[config.mk]
export PLATFORM = ihp-sg13g2
export DESIGN_NAME = mem_bank_flat
export DESIGN_NICKNAME = d
export VERILOG_FILES = /design/src/rtl/mem_pkg.sv /design/src/rtl/mem_bank_if.sv /design/src/rtl/mem_array.sv /design/src/rtl/mem_bank.sv /design/src/flat_wrapper.sv
export SDC_FILE = /design/constraint.sdc
export NUM_CORES = 1
export LEC_CHECK = 0
export BUFFER_PORTS_ARGS = -buffer_cell sg13g2_buf_2
export CAP_MARGIN = 30
export CORE_MARGIN = 22
export CORE_UTILIZATION = 45
export DETAILED_ROUTE_END_ITERATION = 12
export MAX_ROUTING_LAYER = Metal4
export PLACE_DENSITY = 0.66
export SLEW_MARGIN = 20
export SYNTH_ARGS = -nofsm -noshare
export SYNTH_HDL_FRONTEND = slang
export SYNTH_SLANG_ARGS = --single-unit
export TNS_END_PERCENT = 1
[constraint.sdc]
create_clock -name clk -period 2.21 [get_ports clk]
set_input_delay 0.3315 -clock clk [delete_from_list [all_inputs] [get_ports clk]]
set_output_delay 0.3315 -clock clk [all_outputs]
set_load 0.02 [all_outputs]
[src/rtl/mem_pkg.sv]
`default_nettype none
// ============================================================================
// Module      : mem_pkg
// Description : Shared FSM state encoding and wait-counter sizing for mem_bank.
// Revision    : 1.0 - initial release
// ============================================================================
package mem_pkg;

    localparam int c_max_wait_cycles = 15;
    localparam int c_cnt_w           = $clog2(c_max_wait_cycles + 1);

    typedef enum logic [1:0] {
        IDLE = 2'd0,
        WAIT = 2'd1,
        ACK  = 2'd2
    } state_t;

endpackage
`default_nettype wire

[src/rtl/mem_bank_if.sv]
`default_nettype none
// ============================================================================
// Module      : mem_bank_if
// Description : Request/response bundle for mem_bank; perr exists only when
//               MEM_PARITY_EN is defined.
// Revision    : 1.0 - initial release
// ============================================================================
interface mem_bank_if #(
    parameter int DATA_W = 8,
    parameter int ADDR_W = 5
);
    logic              req;
    logic              we;
    logic [ADDR_W-1:0] addr;
    logic [DATA_W-1:0] wdata;
    logic [DATA_W-1:0] rdata;
    logic              ack;
    logic              busy;
`ifdef MEM_PARITY_EN
    logic              perr;

    modport master (output req, we, addr, wdata, input rdata, ack, busy, perr);
    modport slave  (input req, we, addr, wdata, output rdata, ack, busy, perr);
`else
    modport master (output req, we, addr, wdata, input rdata, ack, busy);
    modport slave  (input req, we, addr, wdata, output rdata, ack, busy);
`endif
endinterface
`default_nettype wire

[src/rtl/mem_array.sv]
`default_nettype none
// ============================================================================
// Module      : mem_array
// Description : Single-port storage, synchronous write, registered read.
// Revision    : 1.0 - initial release
// ============================================================================
module mem_array #(
    parameter int WORD_W = 8,
    parameter int ADDR_W = 5
) (
    input  wire logic              clk,
    input  wire logic              rst,
    input  wire logic              i_wr_en,
    input  wire logic              i_rd_en,
    input  wire logic [ADDR_W-1:0] i_addr,
    input  wire logic [WORD_W-1:0] i_wdata,
    output logic      [WORD_W-1:0] o_rdata
);

    logic [WORD_W-1:0] r_mem [2**ADDR_W];
    logic [WORD_W-1:0] r_rdata;

    // Contents deliberately survive reset; only the read register clears.
    always_ff @(posedge clk) begin
        if (i_wr_en) begin
            r_mem[i_addr] <= i_wdata;
        end
    end

    always_ff @(posedge clk) begin
        if (rst) begin
            r_rdata <= '0;
        end else if (i_rd_en) begin
            r_rdata <= r_mem[i_addr];
        end
    end

    assign o_rdata = r_rdata;

endmodule
`default_nettype wire

[src/rtl/mem_bank.sv]
`default_nettype none
// ============================================================================
// Module      : mem_bank
// Description : Wait-state memory bank (IDLE/WAIT/ACK); MEM_PARITY_EN adds a
//               stored even-parity bit and the perr output.
// Revision    : 1.0 - initial release
// ============================================================================
module mem_bank
    import mem_pkg::*;
#(
    parameter int DATA_W      = 8,
    parameter int ADDR_W      = 5,
    parameter int WAIT_CYCLES = 1
) (
    input wire logic  clk,
    input wire logic  rst,
    mem_bank_if.slave bus
);

`ifdef MEM_PARITY_EN
    localparam int c_word_w = DATA_W + 1;
`else
    localparam int c_word_w = DATA_W;
`endif
    localparam logic [c_cnt_w-1:0] c_wait    = c_cnt_w'(WAIT_CYCLES);
    localparam logic [c_cnt_w-1:0] c_cnt_one = c_cnt_w'(1);

    state_t              r_state;
    logic [c_cnt_w-1:0]  r_cnt;
    logic                r_we;
    logic [ADDR_W-1:0]   r_addr;
    logic [DATA_W-1:0]   r_wdata;
    logic                r_ack;

    logic                w_start;
    logic                w_enter_ack;
    logic                w_acc_we;
    logic [ADDR_W-1:0]   w_acc_addr;
    logic [DATA_W-1:0]   w_acc_wdata;
    logic                w_wr_en;
    logic                w_rd_en;
    logic [c_word_w-1:0] w_wr_word;
    logic [c_word_w-1:0] w_rd_word;

    assign w_start     = (r_state == IDLE) && bus.req;
    assign w_enter_ack = (w_start && (c_wait == '0)) ||
                         ((r_state == WAIT) && (r_cnt == c_cnt_one));

    // With zero wait states the access completes on the sampling edge itself,
    // so the live request fields are used before they reach the latches.
    assign w_acc_we    = (r_state == IDLE) ? bus.we    : r_we;
    assign w_acc_addr  = (r_state == IDLE) ? bus.addr  : r_addr;
    assign w_acc_wdata = (r_state == IDLE) ? bus.wdata : r_wdata;

    // Reset on the completing edge discards the access entirely.
    assign w_wr_en = w_enter_ack &  w_acc_we & ~rst;
    assign w_rd_en = w_enter_ack & ~w_acc_we & ~rst;

    always_ff @(posedge clk) begin
        if (rst) begin
            r_state <= IDLE;
            r_cnt   <= '0;
            r_ack   <= 1'b0;
            r_we    <= 1'b0;
            r_addr  <= '0;
            r_wdata <= '0;
        end else begin
            r_ack <= w_enter_ack;
            case (r_state)
                IDLE: begin
                    if (bus.req) begin
                        r_we    <= bus.we;
                        r_addr  <= bus.addr;
                        r_wdata <= bus.wdata;
                        r_cnt   <= c_wait;
                        r_state <= (c_wait == '0) ? ACK : WAIT;
                    end
                end
                WAIT: begin
                    r_cnt <= r_cnt - c_cnt_one;
                    if (r_cnt == c_cnt_one) begin
                        r_state <= ACK;
                    end
                end
                ACK:     r_state <= IDLE;
                default: r_state <= IDLE;
            endcase
        end
    end

`ifdef MEM_PARITY_EN
    logic r_rd_done;

    always_ff @(posedge clk) begin
        if (rst) begin
            r_rd_done <= 1'b0;
        end else begin
            r_rd_done <= w_enter_ack & ~w_acc_we;
        end
    end

    assign w_wr_word = {^w_acc_wdata, w_acc_wdata};
    assign bus.perr  = r_rd_done & (^w_rd_word);
`else
    assign w_wr_word = w_acc_wdata;
`endif

    mem_array #(
        .WORD_W (c_word_w),
        .ADDR_W (ADDR_W)
    ) u_array (
        .clk     (clk),
        .rst     (rst),
        .i_wr_en (w_wr_en),
        .i_rd_en (w_rd_en),
        .i_addr  (w_acc_addr),
        .i_wdata (w_wr_word),
        .o_rdata (w_rd_word)
    );

    assign bus.rdata = w_rd_word[DATA_W-1:0];
    assign bus.ack   = r_ack;
    assign bus.busy  = (r_state != IDLE);

endmodule
`default_nettype wire

[src/flat_wrapper.sv]
// flat-port wrapper written by rule: the top's interface ports become plain ports
module mem_bank_flat import mem_pkg::*;
#(
    parameter int DATA_W      = 8,
    parameter int ADDR_W      = 5,
    parameter int WAIT_CYCLES = 1
)
  (clk, rst, bus_req, bus_we, bus_addr, bus_wdata, bus_rdata, bus_ack, bus_busy);
  mem_bank_if #(.DATA_W(DATA_W), .ADDR_W(ADDR_W)) bus_i ();
  input wire logic clk;
  input wire logic rst;
  input wire logic [$bits(bus_i.req)-1:0] bus_req;
  input wire logic [$bits(bus_i.we)-1:0] bus_we;
  input wire logic [$bits(bus_i.addr)-1:0] bus_addr;
  input wire logic [$bits(bus_i.wdata)-1:0] bus_wdata;
  output wire logic [$bits(bus_i.rdata)-1:0] bus_rdata;
  output wire logic [$bits(bus_i.ack)-1:0] bus_ack;
  output wire logic [$bits(bus_i.busy)-1:0] bus_busy;
  assign bus_i.req = bus_req;
  assign bus_i.we = bus_we;
  assign bus_i.addr = bus_addr;
  assign bus_i.wdata = bus_wdata;
  assign bus_rdata = bus_i.rdata;
  assign bus_ack = bus_i.ack;
  assign bus_busy = bus_i.busy;
  mem_bank #(.DATA_W(DATA_W), .ADDR_W(ADDR_W), .WAIT_CYCLES(WAIT_CYCLES)) u_core (.clk(clk), .rst(rst), .bus(bus_i));
endmodule
# Yosys cells after proc, flatten, opt, wreduce, memory -nomap -nowiden
# Memories as Yosys holds them, arrays and structs flattened. A register that Yosys moved wholly into a read port is not among the register bits.
# Index checks and enable logic that the tools add are counted.
# classes
addsub	1
n_mul	0
n_div	0
n_lt_le_gt_ge	0
n_eq_ne	4
n_shift	0
muxes	10
bitwise	6
reduce_logical	7
# ops
op	n
two-way mux 8 bit	1
one-hot mux 4 bit (2 select lines)	1
AND reduction 2 bit	3
two-way mux 5 bit	1
AND 1 bit	4
equality test 4 x 1 -> 1 bit, second input constant	1
two-way mux 2 bit	2
two-way mux 4 bit	1
!= test 2 bit, second input constant	2
one-hot mux 2 bit (2 select lines)	1
nonzero test 2 bit	2
subtractor 4 x 1 -> 4 bit, second input constant	1
two-way mux 1 bit	3
equality test 2 x 1 -> 1 bit, second input constant	1
zero test 2 bit	1
inverter 1 bit	2
logical AND 1 bit	1
# word_totals
regBits	21
latchBits	0
ramBits	256
romBits	0
inputBits	17
wordCells	35
mem_count	1
# mem_list
name	depth	width	rd	rd_clocked_by_memory_dff	write_ports	line_no	rtl
u_core.u_array.r_mem	32	8	1	1	1	mem_array.sv:20	logic [WORD_W-1:0] r_mem [2**ADDR_W];

# Depth between registers and ports, before layout
# Gate-level depths: netlist of the first run.
# logic_depth
ltp_word	6
ltp_mapped	12
ltp_nobuf	8

# By module
# Synthesis of the first run repeated with hierarchy kept, for this count alone.
# hier_totals
hier_cells	981
area_unflattened_um2	25374.0
# modules_own_cells
mod	instances	cells_each	area_per_inst_um2
mem_array	1	860	23265.7
mem_bank	1	121	2108.3

# Worst setup path before layout of the first run
# OpenSTA, ideal clock, no wires.
# synth_path
path_kind	input to register
from	input port rst
to	memory u_core.u_array.r_mem[16][0]
setup_time_ns	0.130
t_arrival_ns	1.265
setup_slack_ns	0.814
path_stages	9
n_path_buf	4
cell_sequence	buf_1 -> nor2_1 -> nand3_1 -> nor2b_2 -> buf_8 -> nand2b_1 -> buf_4 -> buf_4 -> o21ai_1
# synth_between
elab_chain_cells	4
# synth_rtl
element	line_no	rtl
from (decl)	flat_wrapper.sv:11	input wire logic rst;
inverter 1 bit	mem_bank.sv:56	assign w_wr_en = w_enter_ack & w_acc_we & ~rst;
AND 1 bit	mem_bank.sv:56	
two-way mux 1 bit	mem_array.sv:25	if (i_wr_en) begin
two-way mux 1 bit (not written as such)	mem_array.sv:26	r_mem[i_addr] <= i_wdata;
to (decl)	mem_array.sv:20	
# No other way between the ends.

# Worst setup path in the final report of the first run
# layout_path
from	register u_core.r_state[0]
to	register u_core.u_array.r_rdata[3] (netlist: u_core.u_array.o_rdata[3]) (read register of u_core.u_array.r_mem)
# layout_between
elab_chain_cells	5
word_cells_on_any_way	8
# layout_rtl
element	line_no	rtl
from (decl)	mem_bank.sv:28	state_t r_state;
from (signal assigned)	mem_bank.sv:76	r_state <= (c_wait == '0) ? ACK : WAIT;
zero test 2 bit	mem_bank.sv:51, mem_bank.sv:52	
two-way mux 1 bit	mem_bank.sv:51	assign w_acc_we = (r_state == IDLE) ? bus.we : r_we;
inverter 1 bit	mem_bank.sv:57	assign w_rd_en = w_enter_ack & ~w_acc_we & ~rst;
AND 1 bit (2 in a row)	mem_bank.sv:57	
to (decl)	mem_array.sv:21	logic [WORD_W-1:0] r_rdata;
# Several ways; a longest one is shown, not always the timed one.
# A chain may end at the register's enable or synchronous reset.

==> impl_metrics.csv, run 1 <==
group,metric,value,unit
global_route,globalRouteOverflowTotal,0,
route,wire_per_inst,27.19,µm
logic_synthesis,ys_ff_latch,285,
route,first_pass_iters,5,
floorplanning,core,51930,µm²
floorplanning,pin_count,27,
cts,cts_resized,0,
final_layout,fin_nets,1755,
cts,cts_setup_buffers,0,
cts,cts_num_sinks,285,
floorplanning,dieArea,74650,µm²
place,finalWeightedCongestion,0.5955,
worst_hold_path,min_path_cells,3,
floorplanning,start_util,0.4553,
sta,setup_tns,0,ns
setup_path,critical_path_arrival,2.21,ns
setup_path,cp-start-kind,"flip-flop",
logic_synthesis,synth_area,23640,µm²
floorplanning,die_w,273.2,µm
final_layout,final_area,28080,µm²
final_layout,mostFrequentLayoutCell,"nand2_1",
route,drt_iter0_drc,386,
sta,slew_headroom,0.7936,
sta,finalClockSkew,0.01449,ns
cts,cts_tree,"done",
sta,setup_slack,0.1734,ns
pwr,power_density,435.0,nW/µm²
setup_path,crit_path_end_kind,"flip-flop",
final_layout,diodes,0,
logic_synthesis,netlist_instances,1315,
cts,cts_hold_buf,0,
sta,slew_viol_final,0,
cts,clk_pin_slew,0.03,ns
route,num_vias,10275,
place,pre_cts_slack,0.1960,ns
logic_synthesis,avgSynthCellArea,17.98,µm²
outcome,status,"finished clean",
sta,rsz0062_at_grt,"false",
pwr,leakagePower,1.638,µW
final_layout,layout_common_cells,"nand2_1 (293), dfrbpq_1 (285), tiehi (285), o21ai_1 (258), buf_1 (156)",
cts,cts-root-buf,"buf_8",
sta,worst_pin_slew,0.5174,ns
cts,clock_path_buffers,3,
global_route,grt_max_degree,9,
sta,post-route-period-util,0.9215,
worst_hold_path,min_path_type,"in2reg",
sta,finalSetupViolations,0,
global_route,grt_pass1_wl,72840,µm
sta,period_minus_slack,2.037,ns
logic_synthesis,ys_seq_area_frac,0.5906,
logic_synthesis,yosys_warnings,1,
route,drc,0,
cts,insertion_delay,0.32,ns
setup_path,r2r_setup_slack,0.17,ns
setup_path,r2r_cells,12,
sta,timing.fmax,491.0,MHz
flow_run,cap_violations,0,
cts,numCtsBuffers,45,
setup_path,cp.required,2.38,ns
floorplanning,taps,0,
sta,hold_viol_final,0,
logic_synthesis,yosysUniqueCellTypes,29,
route,drtAntennaViolNets,0,
global_route,grt_pass1_vias,10609,
setup_path,crit_fanout,8,
cts,htree_levels,3,
place,hpwl,35970,µm
final_layout,drive_gt1_frac,0.08558,
route,wl,47340,µm
setup_path,critPathKind,"reg2reg",
final_layout,fillers,2854,
final_layout,area_growth,18.76,%
global_route,track_usage,0.1162,
pwr,vdd_ir_drop_max,9.562,mV
route,via_per_inst,5.902,
global_route,antenna_found_initial,0,
place,io_buffers,26,
logic_synthesis,ys.flop_type,"dfrbpq_1",
floorplanning,rows,60,
sta,drv_fanout,0,
place,placed_area,26030,µm²
floorplanning,die_h,273.2,µm
pwr,power,12210,µW
-- through the flow --
step | hold slack, ns | util | instances
after global placement | 0.2709 | 0.5012 | 1691
after detailed placement | 0.2765 | 0.5012 | 1691
after global routing | 0.1696 | 0.5407 | 1741
final | 0.1910 | 0.5407 | 1741
after CTS | 0.1708 | 0.5407 | 1741
after floorplan | 0.2630 | - | 1599
-- worst paths after layout --
path                               start                          end
min                         bus_wdata[5]            u_core.r_wdata[5]
min reg2reg  u_core.u_array.r_mem[19][6]  u_core.u_array.r_mem[19][6]
max reg2reg            u_core.r_state[0]    u_core.u_array.o_rdata[3]
max                    u_core.r_state[0]    u_core.u_array.o_rdata[3]
-- worst max-delay path, cell delays in order (launching register included) --
cell and delay (ns):
dfrbpq_1 0.25, nor2_2 0.19, inv_4 0.07, buf_1 0.13, a21o_1 0.15, buf_8 0.11
buf_1 0.17, buf_1 0.18, a22oi_1 0.12, a21oi_1 0.13, or4_1 0.23, nor3_2 0.09
a221oi_1 0.08
-- registers in the layout (all words and copies together) (netlist names) --
signal,flops
u_core.r_we,1
u_core.r_cnt,4
u_core.bus.ack,1
u_core.r_addr,5
u_core.u_array.o_rdata,8
u_core.u_array.r_mem,256
u_core.r_wdata,8
u_core.r_state,2
-- layout make-up --
cell class / count / area [µm²] / share of cell area
clock buffers: 50 / 2050 / 0.07302
inverters: 11 / 65.32 / 0.002326
multi-input cells: 901 / 8181 / 0.2914
flip-flops and latches: 285 / 13960 / 0.4973
tie cells: 285 / 2068 / 0.07367
repair buffers: 209 / 1751 / 0.06236
-- layer usage --
metal,vias up,GRT usage,routed length [µm]
Metal1,5390,-,-
Metal3,135,0.1393,21810
Metal2,4750,0.2031,24740
Metal4,0,0,797
Metal5,-,-,0
-- cells by family (layout without fill, tap and decap cells) --
family,count (synthesis),in the layout,share of synthesized area
AOI/OAI and AO/OA,486,486,0.1987
muxes,8,8,0.006140
other,1,285,0.0003070
buffers and inverters,128,270,0.06317
and+or+nand+nor,407,407,0.1411
DFF,285,285,0.5906
-- synthesized netlist by cell type, types with 3 or more instances --
library cell	n	share of area
nand2_1	293	0.090
dfrbpq_1	285	0.59
o21ai_1	258	0.099
a22oi_1	131	0.060
a21oi_1	86	0.033
buf_4	49	0.030
buf_1	41	0.013
nand2_2	31	0.014
and2_1	18	0.0069
buf_2	15	0.0058
buf_8	12	0.012
inv_1	10	0.0023
nor2_1	10	0.0031
nor3_1	10	0.0038
nor2b_1	9	0.0035
a221oi_1	8	0.0049
mux2_1	8	0.0061
nor3_2	8	0.0055
or4_1	8	0.0049
nand2b_1	7	0.0027
nor2b_2	4	0.0021
a21o_1	3	0.0016
nor4_1	3	0.0014
or2_1	3	0.0012
-- power by group --
| group | internal [µW] | total, µW | switching [µW] |
|---|---|---|---|
| Clock | 2950 | 4490 | 1540 |
| Sequential | 7070 | 7100 | 27.7 |
| Combinational | 171 | 630 | 459 |
| Total | 10200 | 12200 | 2020 |
(Power assumes the default switching activity.)
==> run 2: changes to the inputs <==
--- a/config.mk
+++ b/config.mk
@@ -8,10 +8,10 @@
 export BUFFER_PORTS_ARGS = -buffer_cell sg13g2_buf_2
 export CAP_MARGIN = 30
 export CORE_MARGIN = 22
-export CORE_UTILIZATION = 45
+export CORE_UTILIZATION = 60
 export DETAILED_ROUTE_END_ITERATION = 12
 export MAX_ROUTING_LAYER = Metal4
-export PLACE_DENSITY = 0.66
+export PLACE_DENSITY = 0.84
 export SLEW_MARGIN = 20
 export SYNTH_ARGS = -nofsm -noshare
 export SYNTH_HDL_FRONTEND = slang
==> run 2 against run 1 <==
Net effect:
- sequential share of layout area grew 0.24 points
- utilization is 18 points higher
- die area is 21% lower
- first-iteration DRC count is 110% higher
- via count up 6.3%
- routed wire length up 2.9%
- critical path type unchanged
- highest routed layer unchanged
==> impl_metrics.csv, run 2 (synthesis results as in run 1) <==
group,metric,value,unit
floorplanning,die_w,242.5,µm
sta,worst_pin_slew,0.5656,ns
cts,htree_levels,3,
floorplanning,pin_count,27,
floorplanning,core,38970,µm²
worst_hold_path,min_path_cells,2,
worst_hold_path,worst_hold_startpoint,"rst",
cts,cts_hold_buf,0,
final_layout,fillers,1689,
final_layout,regMostFlops,"u_core.u_array.r_mem",
route,via_per_inst,6.312,
setup_path,crit_path_end_kind,"flip-flop",
route,first_pass_iters,5,
final_layout,mostFrequentLayoutCell,"nand2_1",
setup_path,r2r_setup_slack,0.11,ns
sta,slew_headroom,0.7744,
pwr,power,12180,µW
outcome,status,"finished clean",
cts,clk_pin_slew,0.02,ns
sta,rsz0062_at_grt,"false",
cts,cts-root-buf,"buf_8",
floorplanning,die_h,242.5,µm
final_layout,diodes,0,
cts,insertion_delay,0.31,ns
place,finalWeightedCongestion,0.6142,
place,hpwl,36920,µm
global_route,globalRouteOverflowTotal,0,
setup_path,crit_fanout,8,
sta,finalSetupViolations,0,
sta,drv_fanout,0,
global_route,track_usage,0.1505,
pwr,power_density,435.8,nW/µm²
place,io_buffers,26,
pwr,leakagePower,0.8664,µW
flow_run,cap_violations,0,
sta,setup_tns,0,ns
route,wl,48710,µm
global_route,antenna_found_initial,0,
final_layout,drive_gt1_frac,0.08377,
setup_path,r2r-start,"u_core.r_state[0]",
sta,hold_viol_final,0,
sta,slew_viol_final,0,
final_layout,fin_nets,1745,
setup_path,cp.required,2.37,ns
setup_path,r2r_cells,11,
sta,hold_ws,0.1760,ns
final_layout,layout_common_cells,"nand2_1 (293), dfrbpq_1 (285), tiehi (285), o21ai_1 (258), buf_1 (150)",
cts,cts_num_sinks,285,
floorplanning,dieArea,58810,µm²
worst_hold_path,min_path_type,"in2reg",
floorplanning,rows,52,
final_layout,largest_reg_flops,256,
route,drt_iter0_drc,817,
route,drtAntennaViolNets,0,
global_route,grt_pass1_wl,74180,µm
cts,cts_setup_buffers,0,
global_route,grt_pass1_vias,10554,
setup_path,cp-start-kind,"flip-flop",
sta,post-route-period-util,0.9521,
floorplanning,taps,0,
cts,clock_path_buffers,3,
route,drc,0,
cts,cts_resized,0,
floorplanning,start_util,0.6068,
pwr,vdd_ir_drop_max,15.82,mV
setup_path,r2r-end,"u_core.u_array.o_rdata[7]",
cts,numCtsBuffers,45,
setup_path,critPathKind,"reg2reg",
sta,timing.fmax,475.3,MHz
sta,finalClockSkew,0.01014,ns
sta,period_minus_slack,2.104,ns
route,num_vias,10926,
worst_hold_path,worstHoldEndpoint,"u_core.r_cnt[1]",
route,wire_per_inst,28.14,µm
cts,cts_tree,"done",
final_layout,area_growth,18.19,%
setup_path,critical_path_arrival,2.26,ns
global_route,grt_max_degree,9,
[run 2: cell count changes in the layout (fill, tap and decap cells not counted)]
cell	before	now
buf_1	156	150
buf_2	41	42
buf_4	4	2
buf_8	18	15
[run 2: power by group]
part	internal (µW)	switching (µW)
Clock	2950	1510
Sequential	7070	29.9
Combinational	161	461
[run 2: metrics by stage]
stage	utilization	area (µm²)	setup slack, ns	std cells
global route	0.7171	27940	0.03660	1731
floorplan	-	25700	0.8142	1599
finish	0.7171	27940	0.1059	1731
CTS	0.7171	27940	0.1804	1731
global placement	0.6645	25890	0.3059	1681
detailed placement	0.6645	25890	0.2137	1681
[run 2: layer usage]
metal   routed length [µm]  global-route usage
Metal5                   0                   -
Metal4                3559            0.004776
Metal3               21590              0.1693
Metal2               23570              0.2723
[run 2: critical path: stages (launching register included)]
cell and delay, ns:
dfrbpq_1 0.25, nor2_2 0.20, inv_4 0.07, buf_1 0.13, mux2_1 0.30, buf_2 0.19, buf_1 0.16, a22oi_1 0.10
a21oi_1 0.22, or4_1 0.15, nor3_2 0.04, a221oi_1 0.13
[run 2: how the worst max path moves through the flow]
stage	start	endpoint	slack, ns	cells after the start
floorplan	rst	u_core.u_array.r_mem[16][0]	0.81	9
global placement	u_core.r_state[0]	u_core.u_array.o_rdata[4]	0.31	11
detailed placement	u_core.r_state[0]	u_core.u_array.o_rdata[7]	0.21	11
CTS	u_core.r_state[0]	u_core.u_array.o_rdata[7]	0.18	11
global route	u_core.r_state[0]	u_core.u_array.o_rdata[4]	0.04	11
finish	u_core.r_state[0]	u_core.u_array.o_rdata[7]	0.11	11
[run 2: layout make-up]
class | instances | area, µm² | area share
timing repair buffer | 199 | 1617 | 0.05785
inverter | 11 | 65.32 | 0.002338
clock buffer | 50 | 2050 | 0.07337
multi-input combinational | 901 | 8181 | 0.2928
tie | 285 | 2068 | 0.07402
sequential | 285 | 13960 | 0.4996
==> run 3: changes to the inputs <==
--- a/config.mk
+++ b/config.mk
@@ -9,9 +9,11 @@
 export CAP_MARGIN = 30
 export CORE_MARGIN = 22
 export CORE_UTILIZATION = 60
+export CTS_BUF_LIST = sg13g2_buf_4 sg13g2_buf_8
 export DETAILED_ROUTE_END_ITERATION = 12
 export MAX_ROUTING_LAYER = Metal4
 export PLACE_DENSITY = 0.84
+export SKIP_CTS_REPAIR_TIMING = 1
 export SLEW_MARGIN = 20
 export SYNTH_ARGS = -nofsm -noshare
 export SYNTH_HDL_FRONTEND = slang
==> constraint.sdc (replaced) <==
create_clock -name clk -period 2 [get_ports clk]
set_input_delay 0.3 -clock clk [delete_from_list [all_inputs] [get_ports clk]]
set_output_delay 0.3 -clock clk [all_outputs]
set_load 0.02 [all_outputs]
==> run 3 against run 2 <==
Net effect:
- clock power shrank 28%
- fmax grew 10%
- global-route usage shrank 0.25 points
- combinational power grew 13%
- first-iteration DRC count shrank 9.7%
- highest routed layer unchanged
- die area is the same
- via count shrank 1.6%
- critical path depth shrank 1
- hold slack gained 0.0078 ns
==> impl_metrics.csv, run 3 (synthesis results as in run 1) <==
group,metric,value,unit
sta,slew_headroom,0.7282,
place,placed_area,26030,µm²
pwr,power_density,431.2,nW/µm²
worst_hold_path,worstHoldEndpoint,"u_core.r_cnt[1]",
final_layout,mostFrequentLayoutCell,"nand2_1",
setup_path,cp-start-kind,"flip-flop",
setup_path,crit_fanout,8,
pwr,power,11740,µW
route,wl,47480,µm
sta,worst_pin_slew,0.6815,ns
global_route,antenna_found_initial,0,
final_layout,regMostFlops,"u_core.u_array.r_mem",
setup_path,crit_path_end_kind,"flip-flop",
sta,drv_fanout,0,
final_layout,final_area,27230,µm²
global_route,grt_max_degree,9,
route,wire_per_inst,27.19,µm
route,drt_iter0_drc,738,
sta,post-route-period-util,0.9531,
setup_path,r2r_cells,10,
cts,insertion_delay,0.29,ns
floorplanning,rows,52,
sta,finalSetupViolations,0,
setup_path,r2r-start,"u_core.r_state[0]",
cts,cts_tree,"done",
worst_hold_path,min_path_type,"in2reg",
global_route,grt_pass1_wl,73510,µm
final_layout,largest_reg_flops,256,
pwr,switching_share,0.1655,
sta,timing.fmax,524.6,MHz
setup_path,r2r-end,"u_core.u_array.o_rdata[7]",
global_route,track_usage,0.1480,
cts,htree_levels,3,
pwr,leakagePower,0.8766,µW
setup_path,cp.required,2.15,ns
pwr,p_seq_frac,0.667,
final_layout,diodes,0,
cts,clock_path_buffers,3,
pwr,comb_power_share,0.060,
route,drtAntennaViolNets,0,
final_layout,drive_gt1_frac,0.08877,
place,io_buffers,26,
route,via_per_inst,6.156,
sta,hold_viol_final,0,
route,num_vias,10748,
route,first_pass_iters,4,
pwr,vdd_ir_drop_max,12.93,mV
flow_run,cap_violations,0,
cts,cts_num_sinks,285,
final_layout,layout_common_cells,"nand2_1 (293), dfrbpq_1 (285), tiehi (285), o21ai_1 (258), buf_1 (158)",
floorplanning,die_h,242.5,µm
cts,numCtsBuffers,45,
floorplanning,die_w,242.5,µm
outcome,status,"finished clean",
sta,finalClockSkew,0.008937,ns
pwr,intPower,9796,µW
floorplanning,pin_count,27,
sta,period_minus_slack,1.906,ns
pwr,power.switching,1944,µW
floorplanning,core,38970,µm²
place,pre_cts_slack,0.03701,ns
place,placedCellCount,1693,
sta,slew_viol_final,0,
place,hpwl,36640,µm
sta,setup_slack,0.09374,ns
global_route,globalRouteOverflowTotal,0,
setup_path,critical_path_arrival,2.06,ns
worst_hold_path,worst_hold_startpoint,"rst",
worst_hold_path,min_path_cells,2,
final_layout,fin_nets,1759,
final_layout,area_growth,15.16,%
setup_path,critPathKind,"reg2reg",
floorplanning,dieArea,58810,µm²
sta,rsz0062_at_grt,"false",
place,finalWeightedCongestion,0.6178,
cts,cts-root-buf,"buf_8",
floorplanning,taps,0,
sta,setup_tns,0,ns
setup_path,r2r_setup_slack,0.09,ns
pwr,p_clk_frac,0.273,
global_route,grt_pass1_vias,10776,
floorplanning,start_util,0.6068,
route,drc,0,
final_layout,layout.cells.non_filler,1746,
cts,clk_pin_slew,0.03,ns
[run 3: cell count changes in the layout (fill, tap and decap cells not counted), sizes merged]
cell | previous run | this run
inv | 11 | 13
buf | 249 | 262
[run 3: how the worst max path moves through the flow]
stage / slack [ns] / cells past startpoint / end / from
after floorplan: 0.62 / 11 / u_core.u_array.o_rdata[5] / u_core.r_state[1]
after global placement: 0.11 / 9 / u_core.u_array.o_rdata[7] / u_core.r_state[0]
after detailed placement: 0.04 / 9 / u_core.u_array.o_rdata[7] / u_core.r_state[0]
after CTS: 0.006 / 9 / u_core.u_array.o_rdata[7] / u_core.r_state[0]
after global routing: 0.03 / 10 / u_core.u_array.o_rdata[7] / u_core.r_state[0]
final: 0.09 / 10 / u_core.u_array.o_rdata[7] / u_core.r_state[0]
[run 3: routing by layer]
layer	vias up	routed length (µm)	track usage
Metal5	-	0	-
Metal1	5398	-	-
Metal3	389	20920	0.1674
Metal4	0	2580	0.003956
Metal2	4961	23980	0.2673
[run 3: power by group through the flow]
stage	combinational (µW)	clock [µW]	sequential, µW
after floorplan	442	0	7900
after global placement	664	0	7900
after detailed placement	674	0	7910
after CTS	679	3200	7830
after global routing	769	3390	7830
final	704	3210	7830
[run 3: area by class of cell]
cell class / instances / area, µm²
multi-input combinational: 901 / 8192
timing repair buffer: 213 / 1771
sequential: 285 / 13960
inverter: 11 / 65.32
fill: 1800 / 11740
clock buffer: 49 / 1156
tie: 285 / 2068
clock inverter: 2 / 12.70
[run 3: worst max-delay path, stage by stage (launching register included)]
cell and delay [ns]:
dfrbpq_1 0.27, nor2_2 0.12, inv_4 0.05, mux2_2 0.26, buf_2 0.15, buf_1 0.16
a22oi_1 0.11, a21oi_1 0.18, or4_1 0.28, nor3_2 0.10, a221oi_1 0.08
[run 3: stage by stage]
step                  util  hold WS, ns
floorplan                -       0.2630
global placement    0.6681       0.2706
detailed placement  0.6681       0.2764
CTS                 0.6981       0.1650
global route        0.6987       0.1471
finish              0.6987       0.1838
